**config.mk**
```make
export PLATFORM = asap7
export DESIGN_NAME = lcd_pcf8574_sequencer_flat
export DESIGN_NICKNAME = d
export VERILOG_FILES = /design/src/rtl/lcd_pcf8574_sequencer_if.sv /design/src/rtl/lcd_pcf8574_sequencer.sv /design/src/flat_wrapper.sv
export SDC_FILE = /design/constraint.sdc
export NUM_CORES = 1
export LEC_CHECK = 0
export BUFFER_PORTS_ARGS = -buffer_cell BUFx2_ASAP7_75t_R
export CORE_ASPECT_RATIO = 0.5
export CORE_MARGIN = 0.5
export CORE_UTILIZATION = 35
export CORNER = BC
export CTS_CLUSTER_DIAMETER = 10
export DETAILED_ROUTE_END_ITERATION = 8
export SLEW_MARGIN = 20
export SYNTH_ARGS = -nofsm -noshare
export SYNTH_HDL_FRONTEND = slang
export SYNTH_SLANG_ARGS = --single-unit
```
**constraint.sdc**
```tcl
# times in ps, capacitances in fF
create_clock -name clk -period 292 [get_ports clk]
set_input_delay 43.8 -clock clk [delete_from_list [all_inputs] [get_ports clk]]
set_output_delay 43.8 -clock clk [all_outputs]
set_load 2 [all_outputs]
```
**src/rtl/lcd_pcf8574_sequencer_if.sv**
```systemverilog
// ---------------------------------------------------------------------------
// lcd_pcf8574_sequencer_if
// Bundles the upstream command handshake, the byte-level I2C master handshake
// and the sequencer status pulses into one interface.
//   cmd_valid/cmd_ready : upstream byte request / accept (ready only in IDLE)
//   cmd_rs, cmd_byte    : register select and LCD byte
//   backlight           : BL bit value, captured together with cmd_byte
//   i2c_start/i2c_data  : start pulse and PCF8574 byte {D7..D4, BL, E, RW, RS}
//   i2c_busy/i2c_done   : I2C master busy level and completion pulse
//   busy, seq_done, err : sequencer status
// Modports: slave = the sequencer, master = the side driving it.
// ---------------------------------------------------------------------------
interface lcd_pcf8574_sequencer_if;
    logic       cmd_valid;
    logic       cmd_ready;
    logic       cmd_rs;
    logic [7:0] cmd_byte;
    logic       backlight;
    logic       i2c_start;
    logic [7:0] i2c_data;
    logic       i2c_busy;
    logic       i2c_done;
    logic       busy;
    logic       seq_done;
    logic       err;

    modport slave (
        input  cmd_valid, cmd_rs, cmd_byte, backlight, i2c_busy, i2c_done,
        output cmd_ready, i2c_start, i2c_data, busy, seq_done, err
    );

    modport master (
        output cmd_valid, cmd_rs, cmd_byte, backlight, i2c_busy, i2c_done,
        input  cmd_ready, i2c_start, i2c_data, busy, seq_done, err
    );
endinterface

```
**src/rtl/lcd_pcf8574_sequencer.sv**
```systemverilog
// ---------------------------------------------------------------------------
// lcd_pcf8574_sequencer
// Turns one LCD command/data byte into the four PCF8574 writes needed for
// HD44780 4-bit mode (high nibble E=1/E=0, low nibble E=1/E=0), then waits
// the controller execution time before accepting the next byte.
// Ports:
//   clk  : system clock
//   rst  : synchronous active-high reset
//   bus  : lcd_pcf8574_sequencer_if.slave (command handshake, I2C handshake,
//          busy / seq_done / err status)
// Parameters:
//   DELAY_SHORT : post-byte wait for ordinary commands and data (clk cycles)
//   DELAY_LONG  : post-byte wait for clear / home commands (clk cycles)
//   TIMEOUT     : max cycles to wait for i2c_done per I2C byte
//
// state     | meaning
// ----------+-----------------------------------------------------------
// IDLE      | ready for a new byte
// ISSUE     | i2c_data set up for current phase, waiting for !i2c_busy
// WAIT_DONE | start issued, waiting for i2c_done (timeout running)
// DELAY     | all four writes done, waiting LCD execution time
// ---------------------------------------------------------------------------
module lcd_pcf8574_sequencer #(
    parameter int DELAY_SHORT = 5000,
    parameter int DELAY_LONG  = 200000,
    parameter int TIMEOUT     = 2000000
) (
    input  logic                        clk,
    input  logic                        rst,
    lcd_pcf8574_sequencer_if.slave      bus
);

    typedef enum logic [1:0] {IDLE, ISSUE, WAIT_DONE, DELAY} state_t;

    localparam int CNT_MAX = (DELAY_LONG > TIMEOUT) ? DELAY_LONG : TIMEOUT;
    localparam int CNT_W   = $clog2(CNT_MAX + 1);

    // The delay counter is loaded on the cycle i2c_done is sampled, so the
    // load value is one less than the wait so that seq_done lands exactly
    // DELAY_x cycles after the done pulse.
    localparam logic [CNT_W-1:0] DLY_SHORT_LD = CNT_W'(DELAY_SHORT - 1);
    localparam logic [CNT_W-1:0] DLY_LONG_LD  = CNT_W'(DELAY_LONG - 1);
    localparam logic [CNT_W-1:0] TMO_LAST     = CNT_W'(TIMEOUT - 1);

    state_t           state, state_nx;
    logic [1:0]       phase, phase_nx;
    logic [CNT_W-1:0] tmo_cnt, tmo_cnt_nx;
    logic [CNT_W-1:0] dly_cnt, dly_cnt_nx;
    logic             rs_q, rs_nx;
    logic             bl_q, bl_nx;
    logic             long_q, long_nx;
    logic [7:0]       byte_q, byte_nx;
    logic [7:0]       data_q, data_nx;
    logic             start_q, start_nx;
    logic             seq_done_q, seq_done_nx;
    logic             err_q, err_nx;

    // PCF8574 byte for a given phase: even phases raise E, odd phases drop it;
    // phases 0/1 carry the high nibble, 2/3 the low nibble. RW is always 0.
    function automatic logic [7:0] pcf_byte(input logic [1:0] ph,
                                            input logic [7:0] b,
                                            input logic       bl,
                                            input logic       rs);
        logic [3:0] nib;
        nib = ph[1] ? b[3:0] : b[7:4];
        return {nib, bl, ~ph[0], 1'b0, rs};
    endfunction

    always_ff @(posedge clk) begin
        if (rst) begin
            state      <= IDLE;
            phase      <= 2'd0;
            tmo_cnt    <= '0;
            dly_cnt    <= '0;
            rs_q       <= 1'b0;
            bl_q       <= 1'b0;
            long_q     <= 1'b0;
            byte_q     <= 8'h00;
            data_q     <= 8'h00;
            start_q    <= 1'b0;
            seq_done_q <= 1'b0;
            err_q      <= 1'b0;
        end else begin
            state      <= state_nx;
            phase      <= phase_nx;
            tmo_cnt    <= tmo_cnt_nx;
            dly_cnt    <= dly_cnt_nx;
            rs_q       <= rs_nx;
            bl_q       <= bl_nx;
            long_q     <= long_nx;
            byte_q     <= byte_nx;
            data_q     <= data_nx;
            start_q    <= start_nx;
            seq_done_q <= seq_done_nx;
            err_q      <= err_nx;
        end
    end

    always_comb begin
        state_nx    = state;
        phase_nx    = phase;
        tmo_cnt_nx  = tmo_cnt;
        dly_cnt_nx  = dly_cnt;
        rs_nx       = rs_q;
        bl_nx       = bl_q;
        long_nx     = long_q;
        byte_nx     = byte_q;
        data_nx     = data_q;
        start_nx    = 1'b0;
        seq_done_nx = 1'b0;
        err_nx      = 1'b0;

        case (state)
            IDLE: begin
                if (bus.cmd_valid) begin
                    rs_nx    = bus.cmd_rs;
                    bl_nx    = bus.backlight;
                    byte_nx  = bus.cmd_byte;
                    long_nx  = !bus.cmd_rs &&
                               (bus.cmd_byte inside {8'h01, 8'h02, 8'h03});
                    phase_nx = 2'd0;
                    data_nx  = pcf_byte(2'd0, bus.cmd_byte, bus.backlight, bus.cmd_rs);
                    state_nx = ISSUE;
                end
            end

            ISSUE: begin
                if (!bus.i2c_busy) begin
                    start_nx   = 1'b1;
                    tmo_cnt_nx = '0;
                    state_nx   = WAIT_DONE;
                end
            end

            WAIT_DONE: begin
                if (bus.i2c_done) begin
                    if (phase != 2'd3) begin
                        phase_nx = phase + 2'd1;
                        data_nx  = pcf_byte(phase + 2'd1, byte_q, bl_q, rs_q);
                        state_nx = ISSUE;
                    end else begin
                        dly_cnt_nx = long_q ? DLY_LONG_LD : DLY_SHORT_LD;
                        state_nx   = DELAY;
                    end
                end else if (tmo_cnt == TMO_LAST) begin
                    // Abort: remaining phases and the execution delay are dropped.
                    err_nx   = 1'b1;
                    state_nx = IDLE;
                end else begin
                    tmo_cnt_nx = tmo_cnt + CNT_W'(1);
                end
            end

            DELAY: begin
                if (dly_cnt <= CNT_W'(1)) begin
                    seq_done_nx = 1'b1;
                    state_nx    = IDLE;
                end else begin
                    dly_cnt_nx = dly_cnt - CNT_W'(1);
                end
            end

            default: state_nx = IDLE;
        endcase
    end

    assign bus.cmd_ready = (state == IDLE);
    assign bus.busy      = (state != IDLE);
    assign bus.i2c_start = start_q;
    assign bus.i2c_data  = data_q;
    assign bus.seq_done  = seq_done_q;
    assign bus.err       = err_q;

endmodule

```
**src/flat_wrapper.sv**
```systemverilog
// flat-port wrapper written by rule: the top's interface ports become plain ports
module lcd_pcf8574_sequencer_flat 
#(
    parameter int DELAY_SHORT = 5000,
    parameter int DELAY_LONG  = 200000,
    parameter int TIMEOUT     = 2000000
)
  (clk, rst, bus_cmd_valid, bus_cmd_rs, bus_cmd_byte, bus_backlight, bus_i2c_busy, bus_i2c_done, bus_cmd_ready, bus_i2c_start, bus_i2c_data, bus_busy, bus_seq_done, bus_err);
  lcd_pcf8574_sequencer_if bus_i ();
  input  logic clk;
  input  logic rst;
  input wire logic [$bits(bus_i.cmd_valid)-1:0] bus_cmd_valid;
  input wire logic [$bits(bus_i.cmd_rs)-1:0] bus_cmd_rs;
  input wire logic [$bits(bus_i.cmd_byte)-1:0] bus_cmd_byte;
  input wire logic [$bits(bus_i.backlight)-1:0] bus_backlight;
  input wire logic [$bits(bus_i.i2c_busy)-1:0] bus_i2c_busy;
  input wire logic [$bits(bus_i.i2c_done)-1:0] bus_i2c_done;
  output wire logic [$bits(bus_i.cmd_ready)-1:0] bus_cmd_ready;
  output wire logic [$bits(bus_i.i2c_start)-1:0] bus_i2c_start;
  output wire logic [$bits(bus_i.i2c_data)-1:0] bus_i2c_data;
  output wire logic [$bits(bus_i.busy)-1:0] bus_busy;
  output wire logic [$bits(bus_i.seq_done)-1:0] bus_seq_done;
  output wire logic [$bits(bus_i.err)-1:0] bus_err;
  assign bus_i.cmd_valid = bus_cmd_valid;
  assign bus_i.cmd_rs = bus_cmd_rs;
  assign bus_i.cmd_byte = bus_cmd_byte;
  assign bus_i.backlight = bus_backlight;
  assign bus_i.i2c_busy = bus_i2c_busy;
  assign bus_i.i2c_done = bus_i2c_done;
  assign bus_cmd_ready = bus_i.cmd_ready;
  assign bus_i2c_start = bus_i.i2c_start;
  assign bus_i2c_data = bus_i.i2c_data;
  assign bus_busy = bus_i.busy;
  assign bus_seq_done = bus_i.seq_done;
  assign bus_err = bus_i.err;
  lcd_pcf8574_sequencer #(.DELAY_SHORT(DELAY_SHORT), .DELAY_LONG(DELAY_LONG), .TIMEOUT(TIMEOUT)) u_core (.clk(clk), .rst(rst), .bus(bus_i));
endmodule
```
**asap7_excerpts/config.mk**
```make
# Some lines of asap7/config.mk
# The design's config.mk overrides what is set with ?=.
export DONT_USE_CELLS          = *x1p*_ASAP7* *xp*_ASAP7*
export DONT_USE_CELLS          += SDF* ICG*
export MIN_ROUTING_LAYER       ?= M2
export MIN_CLK_ROUTING_LAYER   ?= M4
export MAX_ROUTING_LAYER       ?= M7
```
**asap7_excerpts/tech.lef**
```lef
# Some lines of asap7/lef/asap7_tech_1x_201209.lef
LAYER M2
  TYPE ROUTING ;
  DIRECTION HORIZONTAL ;
  WIDTH 0.018 ;
  PITCH 0.045 0.036 ;
END M2
LAYER M3
  TYPE ROUTING ;
  DIRECTION VERTICAL ;
  PITCH 0.036 ;
  WIDTH 0.018 ;
END M3
LAYER M4
  TYPE ROUTING ;
  DIRECTION HORIZONTAL ;
  PITCH 0.048 ;
  WIDTH 0.024 ;
END M4
LAYER M5
  TYPE ROUTING ;
  DIRECTION VERTICAL ;
  PITCH 0.048 ;
  WIDTH 0.024 ;
END M5
LAYER M6
  TYPE ROUTING ;
  DIRECTION HORIZONTAL ;
  PITCH 0.064 ;
  WIDTH 0.032 ;
END M6
LAYER M7
  TYPE ROUTING ;
  DIRECTION VERTICAL ;
  PITCH 0.064 ;
  WIDTH 0.032 ;
  TYPE ROUTING ;
  DIRECTION VERTICAL ;
END M7
# Some lines of asap7/lef/asap7sc7p5t_28_R_1x_220121a.lef
SITE asap7sc7p5t
  CLASS CORE ;
  SIZE 0.054 BY 0.270 ;
END asap7sc7p5t
```
**asap7_excerpts/setRC.tcl**
```tcl
# Some lines of asap7/setRC.tcl
# Resistance in kohm and capacitance in fF, per um of wire. Final timing uses extracted values instead.
set_layer_rc -layer M2 -resistance 4.62311E-02 -capacitance 1.84542E-01
set_layer_rc -layer M3 -resistance 3.63251E-02 -capacitance 1.53955E-01
set_layer_rc -layer M4 -resistance 2.03083E-02 -capacitance 1.89434E-01
set_layer_rc -layer M5 -resistance 1.93005E-02 -capacitance 1.71593E-01
set_layer_rc -layer M6 -resistance 1.18619E-02 -capacitance 1.76146E-01
set_layer_rc -layer M7 -resistance 1.25311E-02 -capacitance 1.47030E-01
set_wire_rc -signal -resistance 3.23151E-02 -capacitance 1.73323E-01
set_wire_rc -clock -resistance 5.13971E-02 -capacitance 1.44549E-01
```
**asap7_excerpts/cells.lib**
```liberty
/* Excerpt of the cell library that the flow read, with its values unchanged. Cells: for some kinds
   of gate, the type with the most total area after synthesis (run 1). Some cells of the worst setup
   path after layout (run 1) are included. Delay tables are given for some arcs of that path.
   Further tables are examples, with their first few index points only. All files have the units and
   conditions of the first. Other cells, attributes and tables are omitted. */
/* asap7/lib/NLDM/asap7sc7p5t_OA_RVT_FF_nldm_211120.lib.gz */
library (asap7sc7p5t_OA_RVT_FF_nldm_211120) {
  delay_model : table_lookup;
  capacitive_load_unit (1,ff);
  leakage_power_unit : "1pW";
  time_unit : "1ps";
  voltage_unit : "1V";
  nom_temperature : 0;
  nom_voltage : 0.77;
  operating_conditions (PVT_0P77V_0C) {
    process : 1;
    temperature : 0;
    voltage : 0.77;
  }
  lu_table_template (delay_template_7x7_x1) {
    variable_1 : input_net_transition;
    variable_2 : total_output_net_capacitance;
  }
  cell (OA211x2_ASAP7_75t_R) {
    area : 0.11664;
    leakage_power () {
      value : 109.87;
    }
    pin (Y) {
      direction : output;
      function : "(A1 * B * C) + (A2 * B * C)";
      max_capacitance : 92.16;
    }
    pin (A1) {
      direction : input;
      capacitance : 0.541166;
    }
    pin (A2) {
      direction : input;
      capacitance : 0.570419;
    }
    pin (B) {
      direction : input;
      capacitance : 0.437017;
    }
    pin (C) {
      direction : input;
      capacitance : 0.447261;
    }
  }
  cell (OAI21x1_ASAP7_75t_R) {
    area : 0.11664;
    pin (Y) {
      direction : output;
      function : "(!A1 * !A2) + (!B)";
      max_capacitance : 46.08;
      timing () {
        related_pin : "A1";
        timing_sense : negative_unate;
        timing_type : combinational;
        cell_rise (delay_template_7x7_x1) {
          index_1 ("5, 10, 20, 40, 80, 160, 320");
          index_2 ("0.72, 1.44, 2.88, 5.76, 11.52, 23.04, 46.08");
          values ( \
            "7.6241, 9.54004, 13.247, 20.5936, 35.1885, 64.3767, 122.719", \
            "9.12952, 11.0154, 14.7337, 22.0504, 36.7651, 65.9289, 124.215", \
            "11.6419, 13.9745, 17.9575, 25.3339, 39.8842, 68.9281, 127.262", \
            "15.0582, 18.0923, 23.2044, 31.831, 46.4458, 75.3441, 133.735", \
            "19.9028, 23.8258, 30.5066, 41.588, 58.9753, 88.3953, 146.111", \
            "27.3357, 32.2726, 40.6349, 55.1452, 78.124, 113.971, 172.629", \
            "39.0794, 45.3435, 56.0742, 74.0835, 104.022, 150.002, 223.298" \
          );
        }
      }
    }
    pin (A1) {
      direction : input;
      capacitance : 1.23921;
    }
    pin (A2) {
      direction : input;
      capacitance : 1.07892;
    }
    pin (B) {
      direction : input;
      capacitance : 1.37889;
    }
  }
}
/* asap7/lib/NLDM/asap7sc7p5t_SIMPLE_RVT_FF_nldm_211120.lib.gz */
library (asap7sc7p5t_SIMPLE_RVT_FF_nldm_250407) {
  lu_table_template (delay_template_7x7) {
    variable_1 : input_net_transition;
    variable_2 : total_output_net_capacitance;
  }
  cell (NAND2x1_ASAP7_75t_R) {
    area : 0.08748;
    cell_leakage_power : 73.0228;
    leakage_power () {
      value : 73.0228;
    }
    pin (Y) {
      direction : output;
      function : "(!A) + (!B)";
      max_capacitance : 46.08;
    }
    pin (A) {
      direction : input;
      capacitance : 1.07898;
    }
    pin (B) {
      direction : input;
      capacitance : 1.08055;
    }
  }
  cell (OR4x1_ASAP7_75t_R) {
    area : 0.10206;
    pin (Y) {
      direction : output;
      function : "(A) + (B) + (C) + (D)";
      max_capacitance : 46.08;
      timing () {
        related_pin : "D";
        timing_sense : positive_unate;
        timing_type : combinational;
        cell_fall (delay_template_7x7) {
          index_1 ("5, 10, 20, 40, 80, 160, 320");
          index_2 ("0.72, 1.44, 2.88, 5.76, 11.52, 23.04, 46.08");
          values ( \
            "25.4774, 28.3551, 33.0621, 40.9857, 55.1036, 82.0395, 135.341", \
            "26.2724, 29.148, 33.85, 41.7729, 55.8902, 82.8226, 136.125", \
            "27.7786, 30.6621, 35.3639, 43.2724, 57.4055, 84.3501, 137.654", \
            "30.1552, 33.0999, 37.8695, 45.8455, 59.9948, 86.9274, 140.229", \
            "33.5614, 36.5843, 41.473, 49.6212, 63.9987, 91.0379, 144.367", \
            "39.403, 42.5948, 47.7187, 56.1561, 70.6351, 97.8213, 151.307", \
            "50.4451, 53.9127, 59.4377, 68.282, 83.3181, 110.779, 164.325" \
          );
        }
      }
    }
    pin (A) {
      direction : input;
      capacitance : 0.65693;
    }
    pin (B) {
      direction : input;
      capacitance : 0.613645;
    }
    pin (C) {
      direction : input;
      capacitance : 0.612334;
    }
    pin (D) {
      direction : input;
      capacitance : 0.630443;
    }
  }
}
/* asap7/lib/NLDM/asap7sc7p5t_SEQ_RVT_FF_nldm_220123.lib */
library (asap7sc7p5t_SEQ_RVT_FF_nldm_220123) {
  lu_table_template (delay_template_7x7) {
    variable_1 : input_net_transition;
    variable_2 : total_output_net_capacitance;
  }
  power_lut_template (passive_power_template_7x1) {
    variable_1 : input_transition_time;
  }
  cell (DFFHQNx1_ASAP7_75t_R) {
    area : 0.2916;
    leakage_power () {
      value : 150.698;
    }
    pin (QN) {
      direction : output;
      function : "IQN";
      max_capacitance : 46.08;
      timing () {
        related_pin : "CLK";
        timing_sense : non_unate;
        timing_type : rising_edge;
        cell_fall (delay_template_7x7) {
          index_1 ("5, 10, 20, 40, 80, 160, 320");
          index_2 ("0.72, 1.44, 2.88, 5.76, 11.52, 23.04, 46.08");
          values ( \
            "32.221, 35.789, 41.5655, 50.4255, 65.2031, 92.4605, 145.878", \
            "33.746, 37.3171, 43.095, 51.954, 66.7169, 93.9906, 147.409", \
            "36.461, 40.0331, 45.8049, 54.6668, 69.46, 96.7046, 150.123", \
            "40.3932, 43.9543, 49.7248, 58.5865, 73.3693, 100.627, 154.045", \
            "45.564, 49.1282, 54.8955, 63.7651, 78.5317, 105.809, 159.231", \
            "52.3004, 55.8437, 61.6145, 70.4879, 85.2735, 112.537, 165.966", \
            "60.604, 64.1543, 69.9242, 78.7897, 93.5819, 120.861, 174.31" \
          );
        }
      }
    }
    pin (CLK) {
      direction : input;
      capacitance : 0.52201;
      internal_power () {
        when : "(!D * !QN)";
        fall_power (passive_power_template_7x1) {
          index_1 ("5, 10, 20");
          values ( \
            "0.729938, 0.724046, 0.718802" \
          );
        }
      }
    }
    pin (D) {
      direction : input;
      capacitance : 0.62135;
    }
    ff (IQN,IQNN) {
      clocked_on : "CLK";
      next_state : "!D";
    }
  }
}
```
**The excerpt's cells in the synthesized netlist (run 1)**

Instances and area:

| library cell | count | total area (um2) |
|---|---|---|
| DFFHQNx1 | 67 | 19.537 |
| OA211x2 | 28 | 3.266 |
| NAND2x1 | 33 | 2.887 |
| OR4x1 | 15 | 1.531 |
| OAI21x1 | 10 | 1.166 |
| other types (32) | 314 | 29.670 |
| all cells | 467 | 58.058 |

**Worst setup path after layout (run 1), arc by arc**

Extracted parasitics: loads include the wires, and delays are computed at the effective capacitance, not at the whole load.

- Path type: register to register
- Clock arrival at the launching flip-flop: 47.1 ps

Arc by arc:

| library cell | pins | edge in and out | input wire delay (ps) | input slew (ps) | fanout | load (fF) | arc delay (ps) |
|---|---|---|---|---|---|---|---|
| DFFHQNx1 | CLK -> QN | rise -> fall | 0.0 | 18.0 | 3 | 2.37 | 43.2 |
| OR5x1 | E -> Y | fall -> fall | 0.2 | 22.6 | 6 | 4.85 | 48.0 |
| OR4x1 | D -> Y | fall -> fall | 0.3 | 34.0 | 2 | 1.43 | 32.3 |
| OR4x2 | D -> Y | fall -> fall | 0.1 | 14.1 | 5 | 4.46 | 38.9 |
| AO21x2 | A2 -> Y | fall -> fall | 0.3 | 21.2 | 15 | 17.43 | 39.4 |
| OA211x2 | B -> Y | fall -> fall | 2.3 | 52.7 | 1 | 1.29 | 40.6 |
| OAI21x1 | A1 -> Y | fall -> rise | 0.1 | 12.8 | 1 | 0.66 | 9.7 |

- Data arrival time: 302.4 ps
- Required time: 330.7 ps
- Slack: 28.4 ps

==> metrics.md, run 1 <==
| Metric | Value |
|---|---|
| Share of cells above drive strength 1 | 0.290 |
| CP required | 331 ps |
| Fmax | roughly 3800 MHz |
| RSZ-0062 raised after global routing | no |
| Vias in the first global route | 3,722 |
| Post-synthesis compound-gate area fraction | 0.275 |
| Number of setup violations in the final report | 0 |
| Sum Neg Setup Slack | 0 ps |
| Postcts setup bufs | 0 |
| Worst-case clock buffer depth | 2 |
| DR pass1 iterations | 4 |
| Number of routed nets with antenna violations | 0 |
| Setup ws final | 28.4 ps |
| First-iteration detailed-routing DRC count | 115 |
| Synth area leader | DFFHQNx1 |
| H-tree Lvls | 3 |
| Placement Cell Area | 60.4 um2 |
| Max Cap Violations | 0 |
| Hold buffer count at cts | 0 |
| Root buffer cell | BUFx4 |
| Final wirelength | approximately 1200 um |
| Slowest stage cell, crit path | OR5x1 |
| Slew HR | 0.631 |
| Ports | 28 |
| Critical-path cell list | OR5x1, OR4x1, OR4x2, AO21x2, OA211x2, OAI21x1 |
| Synthesized flop and latch total | 67 |
| Layout area overhead | 7.86% |
| CTS buffer count | 9 |
| Cell area after layout | 62.6 um2 |
| Lkg Pwr | 39.7 nW |
| First-pass GRT wire length | 1840 um |
| Placer congestion estimate | 0.552 |
| Top-area cell type share of the netlist area | 0.337 |
| Die area | 194 um2 |
| Initial Util | 0.359 |
| Total gr overflow | 0 |
| Setup crit end kind | flop |
| Xor/xnor share of the synthesized area | 0.0110 |
| Syn Inst Count | 467 |
| DRC viols | 0 |
| Most frequent cell after synthesis | DFFHQNx1 |
| Drt wl/cell | 2.09 um |
| Overall Global Routing Usage | 0.0746 |
| Cts repair resizes | 0 |
| Worst Hold Class | in2reg |
| Final nets | 499 |
| Synth cell types | 37 |
| Post-synth top flop | DFFHQNx1 |
| CP peak stage delay | 48 ps |
| Routed vias | about 4,200 |
| Die Span X | 19.2 um |
| Largest cells by area after synthesis | DFFHQNx1, OA211x2, NAND2x1, INVx1, AO21x1 |
| Pwr dens | 12,700 nW/um2 |
| Seq/Total Area, Yosys | 0.337 |
| Reg clk slew, reported paths | 18 ps |
| Worst Skew | 2.90 ps |
| Synthesized area per cell | 0.124 um2 |
| Adder-Cell Fraction of Synth Area | 0 |
| Std-Cell Rows | 33 |
| Final min period | approximately 260 ps |
| CP arrival | around 300 ps |
| Mapped cell area | 58.1 um2 |
| Async set-or-reset flop fraction in the synthesized netlist | 0 |
| Clock sink count | 67 |
| Worst hold slack | ~17 ps |
| Setup WS pre-CTS | about 27 ps |
| Via-to-Cell Ratio | between 7 and 8 |
| Die Span Y | 10.1 um |
| Syn_nets | approximately 480 |
| Largest net degree at the start of global routing | 40 |
| Core area | 162 um2 |
| Yosys warns | 1 |
| Worst VDD drop | 3.16 mV |
| Setup Crit Path Kind | reg2reg |
| Outcome | completed |
| HPWL after DPL | ~800 um |
| Worst skew pair latency | 47 ps |
| Buffers added on ports | 26 |
| PnR Total Power | 798 uW |
| CTS tree | done |
| Fin. max-slew vios | 0 |
| Tcrit/Tclk final | 0.903 |
| Largest family of logic cells by synthesized area | simple AND/OR/NAND/NOR gates |
| Post-synthesis simple-gate area fraction | 0.290 |
| Worst-margin pin slew | 118 ps |
| CP startpoint kind | flop |
| Ant. Diodes | 0 |
| Top cells by count, synth | DFFHQNx1, INVx1, NAND2x1 |
| Crit Path Max Fanout | 15 |
| Final Hold Fails | 0 |
worst max-delay path: cells and delay by family (launching register included):
family,cells,cell delay [ps]
and+or+nand+nor,3,119
AOI/OAI and AO/OA,3,90
DFF,1,43
flip-flops by register name, summed over array words and instances (netlist names):
register              count
u_core.long_q             1
u_core.state              2
u_core.bus.err            1
u_core.bus.seq_done       1
u_core.bus.i2c_data       7
u_core.bus.i2c_start      1
u_core.tmo_cnt           21
u_core.dly_cnt           21
u_core.rs_q               1
u_core.bl_q               1
u_core.byte_q             8
u_core.phase              2
stage by stage:
stage / std cells / utilization
after floorplan: 467 / -
after global placement: 539 / 0.374
after detailed placement: 539 / 0.374
after CTS: 555 / 0.387
after global routing: 555 / 0.387
final: 555 / 0.387
path summary, 6_finish.rpt:
kind                                                       from  slack, ps                              end  depth (start not counted)
worst min-delay path                            bus_cmd_byte[1]         17    u_core.byte_q[1]$_SDFFE_PP0P_                          2
worst min register to register  u_core.dly_cnt[20]$_SDFFE_PP0P_         37  u_core.dly_cnt[20]$_SDFFE_PP0P_                          1
worst max-delay path             u_core.tmo_cnt[4]$_SDFFE_PP0P_         28  u_core.tmo_cnt[17]$_SDFFE_PP0P_                          6
worst max register to register   u_core.tmo_cnt[4]$_SDFFE_PP0P_         28  u_core.tmo_cnt[17]$_SDFFE_PP0P_                          6
cell usage in the layout (no fill, tap or decap), types with 11 or more instances in the layout:
cell type / synthesis / routed
AND2x2: 14 / 14
AND3x1: 20 / 20
AND4x1: 11 / 11
AND5x1: 12 / 12
AO21x1: 25 / 25
AOI21x1: 18 / 18
BUFx2: 27 / 26
BUFx3: 3 / 12
DFFHQNx1: 67 / 67
INVx1: 57 / 57
NAND2x1: 33 / 33
NOR2x1: 20 / 20
OA211x2: 28 / 28
OR2x2: 17 / 17
OR3x1: 24 / 24
OR4x1: 15 / 15
layout make-up:
type,count,area (um2)
Inverter,57,2.49
Clock inverter,3,0.277
Fill cell,782,99.0
Sequential cell,67,19.5
Multi-Input combinational cell,310,33.5
Tie cell,1,0.0437
Tap cell,66,1.92
Timing Repair Buffer,38,2.95
Clock buffer,13,1.94
cells by family after synthesis:
kind of cell,after synthesis
AO/OA/AOI/OAI,128
XOR/XNOR,4
buffers and inverters,89
flip-flops,67
other,1
AND/OR/NAND/NOR,178
power by group:
| part | total [mW] | internal, mW | leakage [nW] | switching [mW] |
|---|---|---|---|---|
| Combinational | 0.108 | 0.0477 | 26.8 | 0.0603 |
| Clock | 0.319 | 0.180 | 1.90 | 0.139 |
| Sequential | 0.371 | 0.361 | 11.0 | 0.00940 |
layer usage:
metal | wire (um) | track usage | vias up
M3 | 544 | 0.141 | 178
M2 | 513 | 0.182 | 2312
M6 | 0 | 0 | 0
M4 | 77 | 0.0227 | 34
M1 | - | - | 1720
M7 | 0 | 0 | -
M5 | 22 | 0.0169 | 0
Note: power is estimated with default switching activity, not from simulation.
==> run 2, diff against run 1 <==
--- a/config.mk
+++ b/config.mk
@@ -12,6 +12,7 @@
 export CORNER = BC
 export CTS_CLUSTER_DIAMETER = 10
 export DETAILED_ROUTE_END_ITERATION = 8
+export RECOVER_POWER = 50
 export SLEW_MARGIN = 20
 export SYNTH_ARGS = -nofsm -noshare
 export SYNTH_HDL_FRONTEND = slang
==> metrics.md, run 2 (same netlist as run 1, synthesis figures left out) <==
| Metric | Value |
|---|---|
| Root buffer cell | BUFx4 |
| Vias in the first global route | 3,722 (unchanged) |
| Final min period | 264 ps (unchanged) |
| Die Span X | 19.2 um (unchanged) |
| DRC viols | 0 (unchanged) |
| Tcrit/Tclk final | 0.903 (unchanged) |
| Pwr dens | 12,700 nW/um2 (about the same) |
| Core area | 162 um2 (unchanged) |
| Worst-margin pin slew | 118 ps (unchanged) |
| Via-to-Cell Ratio | 7.65 (unchanged) |
| Outcome | completed |
| Worst-case clock buffer depth | 2 (unchanged) |
| Initial Util | 0.359 (unchanged) |
| Ant. Diodes | 0 (unchanged) |
| Worst skew pair latency | 47 ps (about the same) |
| Layout area overhead | 7.83% (about the same) |
| CTS tree | done |
| Final nets | 499 (unchanged) |
| Share of cells above drive strength 1 | 0.290 (unchanged) |
| Sum Neg Setup Slack | 0 ps (unchanged) |
| CTS buffer count | 9 (unchanged) |
| Biggest regs | u_core.dly_cnt (21), u_core.tmo_cnt (21), u_core.byte_q (8) |
| HPWL after DPL | 800 um (unchanged) |
| Die Span Y | 10.1 um (unchanged) |
| Total gr overflow | 0 (unchanged) |
| Most frequent cells in the layout | DFFHQNx1, INVx1, NAND2x1 |
| H-tree Lvls | 3 (unchanged) |
| Non-filler cells, final | 555 (unchanged) |
| First-pass GRT wire length | 1840 um (unchanged) |
| Worst VDD drop | 3.16 mV (about the same) |
| Number of routed nets with antenna violations | 0 (unchanged) |
| Routed vias | 4,244 (unchanged) |
| Final wirelength | 1160 um (unchanged) |
| Std-Cell Rows | 33 (unchanged) |
| Setup crit end kind | flop |
| Postcts setup bufs | 0 (unchanged) |
| Crit Path Max Fanout | 15 (unchanged) |
| Cts repair resizes | 0 (unchanged) |
| Drt wl/cell | 2.09 um (unchanged) |
| Setup Crit Path Kind | reg2reg |
| Fmax | 3790 MHz (unchanged) |
| First-iteration detailed-routing DRC count | 115 (unchanged) |
| CP required | 331 ps (about the same) |
| Final Hold Fails | 0 (unchanged) |
| CP startpoint kind | flop |
| Largest net degree at the start of global routing | 40 (unchanged) |
| Worst Hold Class | in2reg |
| Fin. max-slew vios | 0 (unchanged) |
| CP arrival | 302 ps (about the same) |
| Buffers added on ports | 26 (unchanged) |
| Overall Global Routing Usage | 0.0746 (unchanged) |
| Die area | 194 um2 (unchanged) |
| RSZ-0062 raised after global routing | no |
| Placer congestion estimate | 0.552 (unchanged) |
| Reg clk slew, reported paths | 18 ps (about the same) |
| Worst Skew | 2.90 ps (unchanged) |
| Ports | 28 (unchanged) |
| Fillers | 783 (+0.13%) |
| DR pass1 iterations | 4 (unchanged) |
| Clock sink count | 67 (unchanged) |
| Commonest non-fill, non-tap cell in the layout | DFFHQNx1 |
| Hold buffer count at cts | 0 (unchanged) |
| Number of setup violations in the final report | 0 (unchanged) |
| Slew HR | 0.631 (unchanged) |
| Lkg Pwr | 39.7 nW (about the same) |
| Placed cells | 539 (unchanged) |
| Max Cap Violations | 0 (unchanged) |
-- run 2: path summary, 6_finish.rpt --
kind                              startpoint                              end  slack, ps  depth (start not counted)
max           u_core.tmo_cnt[4]$_SDFFE_PP0P_  u_core.tmo_cnt[17]$_SDFFE_PP0P_         28                          6
min                          bus_cmd_byte[1]    u_core.byte_q[1]$_SDFFE_PP0P_         17                          2
max reg2reg   u_core.tmo_cnt[4]$_SDFFE_PP0P_  u_core.tmo_cnt[17]$_SDFFE_PP0P_         28                          6
min reg2reg  u_core.dly_cnt[20]$_SDFFE_PP0P_  u_core.dly_cnt[20]$_SDFFE_PP0P_         37                          1
-- run 2: layout make-up --
class | count | area [um2] | share of cell area
clock buffers | 13 | 1.94 | 0.0310
repair buffers | 38 | 2.93 | 0.0468
inverters | 57 | 2.49 | 0.0398
clock inverters | 3 | 0.277 | 0.00442
multi-input cells | 310 | 33.5 | 0.534
flip-flops and latches | 67 | 19.5 | 0.312
well taps | 66 | 1.92 | 0.0307
tie cells | 1 | 0.0437 | 0.000699
-- run 2: layer usage --
metal	vias to the layer above	wire length, um	track usage	part of all wire
M4	34	77	0.0227	0.066
M1	1720	-	-	-
M3	178	544	0.141	0.47
M7	-	0	0	0
M6	0	0	0	0
M5	0	22	0.0169	0.019
M2	2312	513	0.182	0.44
-- run 2: per-stage QoR --
stage	hold slack [ps]	power, mW	setup WS [ps]	utilization	instance area [um2]
global placement	36.3	0.491	30.4	0.374	60.4
global route	13.3	0.819	22.6	0.387	62.6
floorplan	34.8	0.474	46.0	-	58.1
detailed placement	36.9	0.492	27.4	0.374	60.4
CTS	14.9	0.802	29.1	0.387	62.6
finish	16.5	0.798	28.4	0.387	62.6
-- run 2: power breakdown --
group	total [mW]	switching, mW	leakage [nW]	internal, mW
clock	0.319	0.139	1.90	0.180
sequential	0.371	0.00940	11.0	0.361
combinational	0.108	0.0603	26.8	0.0475
-- run 2: critical path: stages, from the launching register on --
cell      delay (ps)
DFFHQNx1          43
OR5x1             48
OR4x1             32
OR4x2             39
AO21x2            39
OA211x2           41
OAI21x1           10
==> run 3, diff against run 2 <==
--- a/config.mk
+++ b/config.mk
@@ -8,7 +8,7 @@
 export BUFFER_PORTS_ARGS = -buffer_cell BUFx2_ASAP7_75t_R
 export CORE_ASPECT_RATIO = 0.5
 export CORE_MARGIN = 0.5
-export CORE_UTILIZATION = 35
+export CORE_UTILIZATION = 25
 export CORNER = BC
 export CTS_CLUSTER_DIAMETER = 10
 export DETAILED_ROUTE_END_ITERATION = 8
==> metrics.md, run 3 (same netlist as run 1, synthesis figures left out) <==
| Metric | Value |
|---|---|
| Postcts setup bufs | 0 (unchanged) |
| Clock sink count | 67 (unchanged) |
| First-iteration detailed-routing DRC count | 136 (+18%) |
| CTS buffer count | 9 (unchanged) |
| Fmax | 3910 MHz (+3.1%) |
| Total gr overflow | 0 (unchanged) |
| CTS tree | done |
| Std-Cell Rows | 39 (+18%) |
| Worst Skew | 2.50 ps (-0.401 ps) |
| Hold buffer count at cts | 0 (unchanged) |
| Max Cap Violations | 0 (unchanged) |
| Tcrit/Tclk final | 0.876 (-0.0271) |
| Biggest regs | u_core.dly_cnt (21), u_core.tmo_cnt (21), u_core.byte_q (8) |
| Die area | 266 um2 (+37%) |
| DRC viols | 0 (unchanged) |
| Sum Neg Setup Slack | 0 ps (unchanged) |
| Worst-case clock buffer depth | 2 (unchanged) |
| Routed wire length on M3 | 585 um (+7.5%) |
| Ports | 28 (unchanged) |
| Worst Hold Class | in2reg |
| Die Span Y | 11.8 um (+17%) |
| Routed vias | 4,419 (+4.1%) |
| Final Hold Fails | 0 (unchanged) |
| Lkg Pwr | 40.8 nW (+2.9%) |
| DR pass1 iterations | 4 (unchanged) |
| Placement Cell Area | 61.1 um2 (+1.1%) |
| CP required | 324 ps (-7 ps) |
| Setup Crit Path Kind | reg2reg |
| Crit Path Max Fanout | 15 (unchanged) |
| Cell area after layout | 63.9 um2 (+2.1%) |
| Pwr dens | 13,700 nW/um2 (+7.6%) |
| RSZ-0062 raised after global routing | no |
| Number of setup violations in the final report | 0 (unchanged) |
| Crit path launch | u_core.tmo_cnt[2]$_SDFFE_PP0P_ |
| Initial Util | 0.257 (-0.103) |
| H-tree Lvls | 3 (unchanged) |
| Final nets | 502 (+0.60%) |
| Die Span X | 22.6 um (+17%) |
| Share of cells above drive strength 1 | 0.295 (+0.00433) |
| Reg clk slew, reported paths | 11 ps (-7 ps) |
| Wl on M2 | 513 um (unchanged) |
| Drt wl/cell | 2.12 um (+1.4%) |
| Overall Global Routing Usage | 0.0569 (-0.0177) |
| Final min period | 256 ps (-7.90 ps) |
| Largest net degree at the start of global routing | 40 (unchanged) |
| Worst VDD drop | 3.44 mV (+8.9%) |
| Outcome | completed |
| Ant. Diodes | 0 (unchanged) |
| Vias in the first global route | 3,985 (+7.1%) |
| M4 WL | 83 um (+7.8%) |
| Buffers added on ports | 26 (unchanged) |
| Reg-to-reg critical path startpoint | u_core.tmo_cnt[2]$_SDFFE_PP0P_ |
| Number of routed nets with antenna violations | 0 (unchanged) |
| Fillers | 996 (+27%) |
| Slew HR | 0.620 (-0.0113) |
| Worst-margin pin slew | 122 ps (+3.62 ps) |
| Via-to-Cell Ratio | 7.75 (+1.4%) |
| Fin. max-slew vios | 0 (unchanged) |
| CP startpoint kind | flop |
| HPWL after DPL | 835 um (+4.4%) |
| Final wirelength | 1210 um (+4.1%) |
| Core area | 226 um2 (+40%) |
| CP arrival | 287 ps (-15 ps) |
| Cts repair resizes | 0 (unchanged) |
| Worst skew pair latency | 41 ps (-6 ps) |
| Hold path start | bus_backlight |
| Setup crit end kind | flop |
| Placer congestion estimate | 0.565 (+2.5%) |
| First-pass GRT wire length | 1930 um (+4.9%) |
| Root buffer cell | BUFx8 |
| Layout area overhead | 10.1% |
| Commonest non-fill, non-tap cell in the layout | DFFHQNx1 |
| Most frequent cells in the layout | DFFHQNx1, INVx1, NAND2x1 |
[run 3: cell types whose count changed in the layout (fill, tap and decap cells not counted)]
cell    delta
BUFx2      +2
BUFx6f     +1
BUFx4f     +2
BUFx8      +9
BUFx4      -9
INVx5      -2
[run 3: where the power goes]
group | switching (mW) | internal [mW]
Sequential | 0.00945 | 0.364
Clock | 0.138 | 0.256
Combinational | 0.0610 | 0.0478
[run 3: final timing paths]
kind                                                   endpoint  slack [ps]  cells after the start
worst max register to register  u_core.tmo_cnt[17]$_SDFFE_PP0P_          36                      6
worst min register to register  u_core.dly_cnt[20]$_SDFFE_PP0P_          38                      1
worst max-delay path            u_core.tmo_cnt[17]$_SDFFE_PP0P_          36                      6
worst min-delay path                   u_core.bl_q$_SDFFE_PP0P_          24                      2
[run 3: cell type report]
class	instances	area, um2	area share
clock buffers	15	2.83	0.0442
multi-input cells	310	33.5	0.523
well taps	78	2.27	0.0356
flip-flops and latches	67	19.5	0.306
inverters	57	2.49	0.0390
clock inverters	1	0.0729	0.00114
tie cells	1	0.0437	0.000684
repair buffers	41	3.22	0.0504
[run 3: worst max-delay path, stage by stage, from the launching register on]
cell	delay, ps
DFFHQNx1	50
OR5x1	38
OR4x1	30
OR4x2	39
AO21x2	39
OA211x2	40
OAI21x1	10
[run 3: through the flow]
step / hold WS, ps / power, mW / utilization / setup slack [ps] / cells
finish: 24.5 / 0.877 / 0.283 / 36.3 / 570
global route: 22.1 / 0.900 / 0.283 / 29.9 / 570
CTS: 23.2 / 0.884 / 0.283 / 34.6 / 570
detailed placement: 36.8 / 0.493 / 0.270 / 31.6 / 554
global placement: 37.4 / 0.492 / 0.270 / 33.2 / 554
floorplan: 34.8 / 0.474 / - / 46.0 / 467
[run 3: per-layer routing]
metal / vias up / track usage / share of wire
M1: 1726 / - / -
M2: 2443 / 0.132 / 0.43
M3: 211 / 0.112 / 0.49
M4: 39 / 0.0199 / 0.069
M5: 0 / 0.0133 / 0.020
M6: 0 / 0 / 0
M7: - / 0 / 0
